<file path="src/rtl/pcie_write_dma.sv">
// Host-memory write DMA: turns a 64-bit word stream into consecutive aligned
// 8-byte memory-write requests for pcie_tx, with abort and a done pulse.
module pcie_write_dma #(
   parameter int COUNT_W = 20
) (
   input  logic               clock,
   input  logic               reset_n,
   input  logic               start,
   input  logic [63:0]        start_address,
   input  logic [COUNT_W-1:0] word_count,
   input  logic               abort,
   input  logic               in_valid,
   input  logic [63:0]        in_data,
   output logic               in_ready,
   output logic               write_request_valid,
   output logic [63:0]        write_request_data,
   output logic [63:0]        write_request_address,
   input  logic               write_request_ready,
   output logic               busy,
   output logic               done,
   output logic               aborted,
   output logic [COUNT_W-1:0] words_written
);

   typedef enum logic [1:0] {
      IDLE  = 2'd0,
      RUN   = 2'd1,
      FLUSH = 2'd2,
      DONE  = 2'd3
   } state_t;

   state_t             state_r;
   state_t             state_nxt_s;
   logic [63:0]        addr_r;
   logic [COUNT_W-1:0] remaining_r;
   logic               valid_r;
   logic [63:0]        data_r;
   logic [63:0]        req_addr_r;
   logic               aborted_r;
   logic [COUNT_W-1:0] words_r;
   logic               in_ready_s;
   logic               accept_s;
   logic               handshake_s;
   logic               start_ok_s;

   // No skid buffer: a new word is taken only when the output slot is free or draining now.
   assign in_ready_s  = (state_r == RUN) && (remaining_r != {COUNT_W{1'b0}}) &&
                        (!valid_r || write_request_ready);
   assign accept_s    = in_valid && in_ready_s;
   assign handshake_s = valid_r && write_request_ready;
   assign start_ok_s  = (state_r == IDLE) && start;

   // Next-state decode for the transfer controller.
   always_comb begin
      state_nxt_s = state_r;
      case (state_r)
         IDLE: begin
            if (start) begin
               if (word_count == {COUNT_W{1'b0}}) begin
                  state_nxt_s = DONE;
               end else begin
                  state_nxt_s = RUN;
               end
            end else begin
               state_nxt_s = IDLE;
            end
         end
         RUN: begin
            if (abort || (accept_s && (remaining_r == COUNT_W'(1'b1)))) begin
               state_nxt_s = FLUSH;
            end else begin
               state_nxt_s = RUN;
            end
         end
         FLUSH: begin
            if (!valid_r || write_request_ready) begin
               state_nxt_s = DONE;
            end else begin
               state_nxt_s = FLUSH;
            end
         end
         DONE:    state_nxt_s = IDLE;
         default: state_nxt_s = IDLE;
      endcase
   end

   // State register.
   always_ff @(posedge clock or negedge reset_n) begin
      if (!reset_n) begin
         state_r <= IDLE;
      end else begin
         state_r <= state_nxt_s;
      end
   end

   // Request slot and address/remaining counters; valid is never retracted before ready.
   always_ff @(posedge clock or negedge reset_n) begin
      if (!reset_n) begin
         addr_r      <= 64'd0;
         remaining_r <= {COUNT_W{1'b0}};
         valid_r     <= 1'b0;
         data_r      <= 64'd0;
         req_addr_r  <= 64'd0;
      end else if (start_ok_s) begin
         addr_r      <= start_address & ~64'h7;
         remaining_r <= word_count;
      end else if (accept_s) begin
         data_r      <= in_data;
         req_addr_r  <= addr_r;
         valid_r     <= 1'b1;
         addr_r      <= addr_r + 64'd8;
         remaining_r <= remaining_r - COUNT_W'(1'b1);
      end else if (handshake_s) begin
         valid_r     <= 1'b0;
      end
   end

   // Progress and abort status; both survive DONE until the next accepted start.
   always_ff @(posedge clock or negedge reset_n) begin
      if (!reset_n) begin
         words_r   <= {COUNT_W{1'b0}};
         aborted_r <= 1'b0;
      end else if (start_ok_s) begin
         words_r   <= {COUNT_W{1'b0}};
         aborted_r <= 1'b0;
      end else begin
         if (handshake_s) begin
            words_r <= words_r + COUNT_W'(1'b1);
         end
         if ((state_r == RUN) && abort) begin
            aborted_r <= 1'b1;
         end
      end
   end

   assign in_ready              = in_ready_s;
   assign write_request_valid   = valid_r;
   assign write_request_data    = data_r;
   assign write_request_address = req_addr_r;
   assign busy                  = (state_r == RUN) || (state_r == FLUSH);
   assign done                  = (state_r == DONE);
   assign aborted               = aborted_r;
   assign words_written         = words_r;

endmodule

</file>
<file path="config.mk">
export PLATFORM = asap7
export DESIGN_NAME = pcie_write_dma
export DESIGN_NICKNAME = d
export VERILOG_FILES = /design/src/rtl/pcie_write_dma.sv
export SDC_FILE = /design/constraint.sdc
export NUM_CORES = 1
export LEC_CHECK = 0
export BUFFER_PORTS_ARGS = -buffer_cell BUFx3_ASAP7_75t_R
export CAP_MARGIN = 0
export CORE_MARGIN = 2.5
export CORE_UTILIZATION = 50
export CORNER = BC
export CTS_CLUSTER_SIZE = 40
export DETAILED_ROUTE_END_ITERATION = 8
export PLACE_DENSITY = 0.89
export SYNTH_ARGS = -nofsm -noshare
export SYNTH_HDL_FRONTEND = slang
export SYNTH_SLANG_ARGS = --single-unit
</file>
<file path="constraint.sdc">
# times in ps, capacitances in fF
create_clock -name clock -period 260 [get_ports clock]
set_input_delay 39 -clock clock [delete_from_list [all_inputs] [get_ports clock]]
set_output_delay 39 -clock clock [all_outputs]
set_load 0.5 [all_outputs]
</file>
==> results of run 1 <==
-- cell usage in the layout (no fill, tap or decap), drive strengths merged --
cell       instances
AND2              40
AND3              91
AND4              14
AND5               4
AO21             124
AO211              1
AO22              10
AO221             10
AO31               5
AO32              15
AOI21              9
AOI211             3
AOI221             3
BUF              754
DFFASRHQN        230
INV              204
NAND2             51
NAND3              3
NOR2              18
NOR3               5
OA21              71
OA211             20
OA222              2
OAI21             27
OAI22              2
OR2               29
OR3               79
OR4               54
OR5               15
TIEHI            230
TIELO              3
XNOR2             19
XOR2               7
-- routing by layer --
layer	up-vias	track usage [%]	wire length, um
M4	285	4.78	980
M7	-	0	0
M2	8727	23.7	1600
M1	5787	-	-
M5	0	3.55	335
M6	0	0	0
M3	1721	25.3	2900
-- tightest hold or removal path, delay by kind of cell --
family	cells	cell delay, ps
AOI/OAI and AO/OA	1	13
buffers and inverters	2	23
and+or+nand+nor	1	13
-- power by group --
| part | switching (uW) | total [uW] | internal, uW |
|---|---|---|---|
| Sequential | 343 | 2500 | 2150 |
| Clock | 485 | 1100 | 611 |
| Combinational | 1570 | 3440 | 1870 |
| Total | 2400 | 7040 | 4640 |
-- worst paths after layout --
check / cells after the start / endpoint / slack [ps]
max: 6 / in_ready / -14
min: 4 / addr_r[6] / 2
max reg2reg: 8 / addr_r[59] / 0.7
min reg2reg: 1 / addr_r[25] / 46
max in group asynchronous: 4 / addr_r[32] / 178
min in group asynchronous: 3 / remaining_r[0] / 5
-- flip-flops by register name (all words and copies together) (netlist names) --
register and count:
aborted 1, addr_r 61, remaining_r 20, state_r 2, words_written 20, write_request_address 61, write_request_data 64, write_request_valid 1
-- cell families after synthesis --
group	count (synthesis)	share of synthesized area, %
AND/OR/NAND/NOR	403	21.3
flip-flops	230	49.4
AO/OA/AOI/OAI	302	18.3
buffers and inverters	285	8.56
other	2	0.0496
XOR/XNOR	26	2.37
-- repair_timing --
item	4_1_cts	5_1_grt
resized for setup	8	8
pin swaps	3	16
endpoints found under the hold margin	192	9
gates cloned	1	1
endpoints found under the setup margin	2	21
hold buffers	287	9
setup buffers	7	10
-- cell type report --
class	instances	area, um^2	area share (%)
well taps	136	3.97	1.58
tie cells	233	10.2	4.06
multi-input cells	731	74.8	29.8
clock inverters	3	0.248	0.0988
flip-flops and latches	230	87.2	34.8
clock buffers	42	6.31	2.52
inverters	201	8.79	3.50
repair buffers	712	59.3	23.6
-- stage by stage --
stage	std cells	setup WS [ps]
finish	2288	-13.7
global route	2288	-19.2
floorplan	1479	8.23
global placement	1928	5.73
CTS	2268	-14.9
detailed placement	1928	3.24
==> out/results.txt, run 1 <==
Slew Viols, Final = 0
largest net degree at the start of global routing = 55
Final HPWL DP = 3.85 mm
DRC = 0
Final nets = 2291
area share of the largest cell type after synthesis = 49.4%
final setup TNS = -13.7 ps
critical path buffer and inverter count = 2
vias in the first global route = 15300
P_leak = 0.133 uW
Required @ worst endpoint = 221 ps
total power per unit cell area = 28100 nW/um^2
Buffers on Ports = 300
FMAX = 3650 MHz
average wire per cell in the routed design = 2.54 um
io pins = 307
final WL = 5.82 mm
Max-Cap Viols = 0
Final setup violation count = 1
largest cells by area after synthesis = DFFASRHQNx1 (49%), AO21x1 (6.1%), INVx1 (5.0%)
Post-synth top flop = DFFASRHQNx1
H-tree depth = 1
clk_skew = 5.59 ps
final core utilization = 72.9%
CP startpoint = remaining_r[8]
Rows = 68
Worst Path Arrival = 235 ps
Hold Path Origin = start_address[6]
final-report hold violation count = 0
Initial Util = 51.3%
Yosys top cell by area = DFFASRHQNx1
CP peak stage delay = 47 ps
area delta synth->final = 42.1%
crit-path leading delay family = simple AND/OR/NAND/NOR gates
CORE AREA = 344 um^2
post-synthesis register bit count = 230
Congestion Overflow GR = 0
CTS Sinks = 230
CTS tree = built
Power Total = 7040 uW
final worst slack = -13.7 ps
Max VDD drop = 6.94 mV
DRT iter0 DRCs = 543
ANT cells = 0
Detailed Routing Iterations Pass 1 = 5
Commonest cells post-synth = DFFASRHQNx1 (230), INVx1 (201), AO21x1 (124)
critical path endpoint category = output pin
cell breakdown of the critical path = AND4x1 -> AND4x2 -> NAND3x2 -> BUFx12f -> AND2x4 -> BUFx6f
status = complete, but fails checks
WHS = 1.59 ps
Clock Path Buffers = 3
failing checks = setup timing
CP Launch Type = register
Final Cycle Share = 105%
vias = 16500
clk slew on worst S/H paths = 12 ps
synth warn = 1
die width = 23.8 um
slew at the pin with the worst max-slew slack = 130 ps
sequential cell area fraction in the yosys report = 49.4%
gr usage total = 11.8%
crit path max fanout = 3
first-pass GRT wire length = 8.61 mm
top-count cell post-synth = DFFASRHQNx1
Hold Crit Class = in2reg
final instance area = 251 um^2
reg-to-reg startpoint = addr_r[14]
Slew Limit Headroom = 59.4%
asr flop ratio synth = 100%
area of the die = 566 um^2
final antenna-violating net count = 0
latest clock arrival within the worst-skew pair = 75 ps
Setup CP Type = reg2out
Syn Inst Count = 1248
global placer's final weighted congestion = 0.590
Mapped Avg Cell Area = 0.141 um^2
CP max-delay cell = DFFASRHQNx1
CTS Buf Count = 28
Final min period = 274 ps
placed inst area = 220 um^2
Mapped Area = 177 um^2
RSZ-0062 raised after global routing = true
Die Y-Extent = 23.8 um
Fillers = 1420
ratio of cells with drive above 1 in the final layout = 44.7%
vias per std cell = 7.22
post-synth cell types = 39
clk root buf = BUFx4
No activity file was read; power rests on OpenSTA's default activity.
==> inputs of run 2 (changes only) <==
- RECOVER_POWER: not set -> 25
==> out/results.txt, run 2 (synthesis results as in run 1) <==
vias per std cell = 7.20 (-0.24%)
crit-path leading delay family = simple AND/OR/NAND/NOR gates
Final setup violation count = 1 (unchanged)
CORE AREA = 344 um^2 (unchanged)
most common cell after layout, fill and taps aside = BUFx3
final WL = 5.81 mm (about the same)
DP Worst Slack = 3.24 ps (unchanged)
Final min period = 273 ps (-1.08 ps)
Hold Crit Class = in2reg
CP Launch Type = register
CTS tree = built
most used routing layer = M3
io pins = 307 (unchanged)
Clock Path Buffers = 3 (unchanged)
ratio of cells with drive above 1 in the final layout = 44.7% (unchanged)
Congestion Overflow GR = 0 (unchanged)
RSZ-0062 raised after global routing = true
CTS Sinks = 230 (unchanged)
vias = 16500 (-0.24%)
final antenna-violating net count = 0 (unchanged)
CP Depth = 6 (unchanged)
gr usage total = 11.8% (unchanged)
ANT cells = 0 (unchanged)
GR Layer Usage M3 = 25.3% (unchanged)
area delta synth->final = 42.0%
Detailed Routing Iterations Pass 1 = 4 (-1)
Die Y-Extent = 23.8 um (unchanged)
clk_skew = 4.88 ps (-0.718 ps)
critical path buffer and inverter count = 2 (unchanged)
slew at the pin with the worst max-slew slack = 159 ps (+28.9 ps)
Largest register FFs = 64 (unchanged)
cell breakdown of the critical path = AND4x1 -> AND4x2 -> NAND3x2 -> BUFx12f -> AND2x4 -> BUFx6f
DRC = 0 (unchanged)
Required @ worst endpoint = 221 ps (about the same)
crit path max fanout = 3 (unchanged)
vias in the first global route = 15300 (unchanged)
status = complete, but fails checks
DRT iter0 DRCs = 516 (-5.0%)
commonest non-fill, non-tap cells in the layout = BUFx3 (390), BUFx2 (310), DFFASRHQNx1 (230), TIEHIx1 (230), INVx1 (201)
Initial Util = 51.3% (unchanged)
Slew Limit Headroom = 50.3% (-9.0 points)
largest net degree at the start of global routing = 55 (unchanged)
grt M2 use = 23.7% (unchanged)
H-tree depth = 1 (unchanged)
first-pass GRT wire length = 8.61 mm (unchanged)
Final HPWL DP = 3.85 mm (unchanged)
Final Cycle Share = 105% (-0.42 points)
area of the die = 566 um^2 (unchanged)
M4 Resource Use GR = 4.78% (unchanged)
Max-Cap Viols = 0 (unchanged)
R2R cell count = 8 (unchanged)
average wire per cell in the routed design = 2.54 um (about the same)
Buffers on Ports = 300 (unchanged)
clk slew on worst S/H paths = 12 ps (about the same)
critical path endpoint category = output pin
clk root buf = BUFx4
Setup CP Type = reg2out
final worst slack = -12.6 ps (+1.08 ps)
Slew Viols, Final = 0 (unchanged)
Final nets = 2291 (unchanged)
CP peak stage delay = 47 ps (about the same)
hold path depth = 4 (unchanged)
die width = 23.8 um (unchanged)
P_leak = 0.132 uW (-0.24%)
Worst Path Arrival = 234 ps (about the same)
Max VDD drop = 6.94 mV (about the same)
FMAX = 3670 MHz (+0.40%)
final core utilization = 72.8% (-0.076 points)
Rows = 68 (unchanged)
global placer's final weighted congestion = 0.590 (unchanged)
CTS Buf Count = 28 (unchanged)
final-report hold violation count = 0 (unchanged)
CP max-delay cell = DFFASRHQNx1
total power per unit cell area = 28100 nW/um^2 (about the same)
failing checks = setup timing
latest clock arrival within the worst-skew pair = 75 ps (about the same)
-- run 2: timing repair --
| item | in CTS | in global routing |
|---|---|---|
| hold buffers | 287 | 9 |
| setup buffers | 7 | 10 |
| endpoints found under the hold margin | 192 | 9 |
| pin swaps | 3 | 16 |
| gates resized for setup | 8 | 8 |
| setup endpoints to repair | 2 | 21 |
| gates cloned | 1 | 1 |
-- run 2: worst paths after layout --
path	from	to	slack, ps
worst max-delay path	remaining_r[8]	in_ready	-13
worst min-delay path	start_address[6]	addr_r[6]	2
worst max register to register	addr_r[14]	addr_r[59]	2
worst min register to register	addr_r[25]	addr_r[25]	46
min in group asynchronous	reset_n	remaining_r[0]	16
max in group asynchronous	reset_n	write_request_data[55]	138
-- run 2: where the power goes --
| part | internal [uW] | switching [uW] | leakage [uW] | total [uW] |
|---|---|---|---|---|
| registers | 2160 | 343 | 0.0266 | 2500 |
| clock network | 611 | 486 | 0.00547 | 1100 |
| logic | 1870 | 1570 | 0.100 | 3440 |
-- run 2: worst register-to-register path, delay by kind of cell (launching register included) --
kind	cells	stage delay, ps
simple gates	4	129
flops	1	45
compound gates	2	43
buf+inv	2	35
-- run 2: final cells by class --
cell class	count	area, um^2
flip-flops and latches	230	87.2
tie cells	233	10.2
well taps	136	3.97
multi-input cells	731	74.8
inverters	201	8.79
repair buffers	712	59.1
clock buffers	42	6.31
clock inverters	3	0.248
fillers	1424	93.4
-- run 2: per-layer routing --
layer,up-vias,wire [um]
M1,5787,-
M2,8716,1600
M3,1706,2910
M4,271,970
M5,0,329
M6,0,0
M7,-,0
-- run 2: through the flow --
stage	setup TNS, ps	instance area [um^2]	std cells	total power (uW)	hold WS (ps)
after floorplan	0	187	1479	4580	22.1
after global placement	0	220	1928	5680	44.5
after detailed placement	0	220	1928	5740	45.4
after CTS	-14.9	249	2268	6950	0.0267
after global routing	-25.4	251	2288	7230	0.0298
final	-12.6	251	2288	7040	2.42
==> inputs of run 3 (changes only) <==
- CORE_MARGIN: 2.5 -> not set
- MAX_ROUTING_LAYER: not set -> M5
==> out/results.txt, run 3 (synthesis results as in run 1) <==
Congestion Overflow GR = 0 (unchanged)
vias = 16500 (+0.36%)
Detailed Routing Iterations Pass 1 = 6 (+2)
Required @ worst endpoint = 221 ps (about the same)
final WL = 5.43 mm (-6.7%)
Logic pwr share = 48.3% (-0.6 points)
Buffers on Ports = 300 (unchanged)
first-pass GRT wire length = 8.08 mm (-6.1%)
ANT cells = 0 (unchanged)
CP Launch Type = register
P_leak = 0.135 uW (+1.7%)
clk root buf = BUFx4
critical path buffer and inverter count = 2 (unchanged)
RSZ-0062 raised after global routing = true
average wire per cell in the routed design = 2.36 um (-7.3%)
area of the die = 432 um^2 (-24%)
CP max-delay cell = DFFASRHQNx1
Final setup violation count = 39 (+38)
clk_skew = 7.30 ps (+2.42 ps)
DP Worst Slack = -1.33 ps (-4.57 ps)
Slew Limit Headroom = 36.1% (-14 points)
Initial Util = 50.6% (-0.74 points)
latest clock arrival within the worst-skew pair = 75 ps (about the same)
area delta synth->final = 42.8%
Final min period = 274 ps (+1.55 ps)
sequential power share = 35.5% (about the same)
DRC = 0 (unchanged)
vias in the first global route = 15400 (+0.44%)
Layout Cells excl Fill = 2302 (+0.61%)
switching share of power = 33.7% (-0.41 points)
Setup CP Type = reg2out
global placer's final weighted congestion = 0.671 (+14%)
cell breakdown of the critical path = AND4x1 -> AND4x2 -> NAND3x2 -> BUFx16f -> AND2x4 -> BUFx6f
Worst Path Arrival = 235 ps (+2 ps)
io pins = 307 (unchanged)
Power Total = 7070 uW (+0.53%)
status = complete, but fails checks
largest net degree at the start of global routing = 74 (+35%)
CTS Sinks = 230 (unchanged)
DRT iter0 DRCs = 370 (-28%)
die width = 20.8 um (-13%)
clock network power share = 16.2% (+0.6 points)
Final nets = 2299 (+0.35%)
crit path max fanout = 3 (unchanged)
failing checks = setup timing
ratio of cells with drive above 1 in the final layout = 44.9% (+0.17 points)
Rows = 69 (+1.5%)
internal cell power = 4690 uW (+1.2%)
CORE AREA = 349 um^2 (+1.5%)
final worst slack = -14.2 ps (-1.55 ps)
gr usage total = 18.7% (+6.9 points)
FMAX = 3650 MHz (-0.56%)
crit-path leading delay family = simple AND/OR/NAND/NOR gates
Largest register FFs = 64 (unchanged)
Hold Crit Class = in2reg
total power per unit cell area = 28100 nW/um^2 (about the same)
Clock Path Buffers = 3 (unchanged)
Slew Viols, Final = 0 (unchanged)
slew at the pin with the worst max-slew slack = 205 ps (+45.6 ps)
vias per std cell = 7.19 (-0.25%)
Switch Pwr = 2380 uW (-0.68%)
Final Cycle Share = 105% (+0.59 points)
Max-Cap Viols = 0 (unchanged)
final-report hold violation count = 0 (unchanged)
commonest non-fill, non-tap cells in the layout = BUFx3 (394), BUFx2 (316), DFFASRHQNx1 (230), TIEHIx1 (230), INVx1 (201)
final antenna-violating net count = 0 (unchanged)
Die Y-Extent = 20.8 um (-13%)
clk slew on worst S/H paths = 13 ps (about the same)
Final HPWL DP = 3.24 mm (-16%)
CTS Buf Count = 27 (-3.6%)
CP peak stage delay = 46 ps (-2 ps)
CTS tree = built
critical path endpoint category = output pin
Max VDD drop = 7.02 mV (+1.2%)
Post-Place Cells = 1927 (-0.052%)
most common cell after layout, fill and taps aside = BUFx3
H-tree depth = 1 (unchanged)
==> run 3: changes by cell type in the layout (fill, tap and decap cells not counted), sizes merged <==
cell / previous run / this run
BUF: 754 / 767
INV: 204 / 202
OR3: 79 / 80
==> run 3: final timing paths <==
path	endpoint	start	depth (start not counted)	slack, ps
max	in_ready	remaining_r[11]	6	-14
min	addr_r[14]	start_address[14]	4	4
max reg2reg	write_request_data[52]	remaining_r[11]	8	-10
min reg2reg	write_request_data[37]	write_request_data[37]	2	49
max in group asynchronous	write_request_data[21]	reset_n	4	139
min in group asynchronous	addr_r[52]	reset_n	3	23
==> run 3: timing repair <==
action	in CTS	in global routing
endpoints found under the hold margin	194	17
hold buffers	281	17
setup buffers	10	15
pin swaps	4	15
gates cloned	2	2
resized for setup	11	7
setup endpoints to repair	14	63
==> run 3: power groups by stage <==
stage | Sequential [uW] | Clock [uW] | Combinational [uW]
final | 2510 | 1150 | 3420
after global placement | 2510 | 0 | 3100
after global routing | 2530 | 1190 | 3530
after floorplan | 2540 | 0 | 2040
after CTS | 2490 | 1140 | 3290
after detailed placement | 2520 | 0 | 3140
==> run 3: worst reg2reg max path, stage by stage (launching register included) <==
cell         delay [ps]
DFFASRHQNx1          46
AND4x1               30
AND4x2               33
NAND3x2              12
BUFx3                20
BUFx6f               19
NAND2x2              24
BUFx10               27
AO21x1               46
==> run 3: through the flow <==
| step | utilization (%) | hold slack (ps) | setup TNS (ps) | instance area (um^2) |
|---|---|---|---|---|
| 3_5_place_dp | 63.1 | 47.9 | -2.60 | 220 |
| 5_1_grt | 72.2 | 0.0116 | -349 | 252 |
| 3_3_place_gp | 63.1 | 47.9 | 0 | 220 |
| 2_1_floorplan | - | 22.1 | 0 | 187 |
| 6_report | 72.2 | 3.81 | -214 | 252 |
| 4_1_cts | 71.4 | 0.0250 | -11.3 | 249 |
==> run 3: area by class of cell <==
type | count | area (um^2)
clock inverters | 1 | 0.0729
flip-flops and latches | 230 | 87.2
well taps | 138 | 4.02
clock buffers | 47 | 6.90
multi-input cells | 732 | 74.7
fillers | 1376 | 97.0
tie cells | 233 | 10.2
repair buffers | 720 | 60.2
inverters | 201 | 8.79
==> run 3: metal layers <==
metal / global-route usage [%] / routed length [um] / vias up
M1: - / - / 5810
M2: 30.7 / 1550 / 8631
M3: 31.1 / 2780 / 1794
M4: 3.69 / 800 / 305
M5: 4.35 / 295 / 0
M6: - / 0 / 0
M7: - / 0 / -
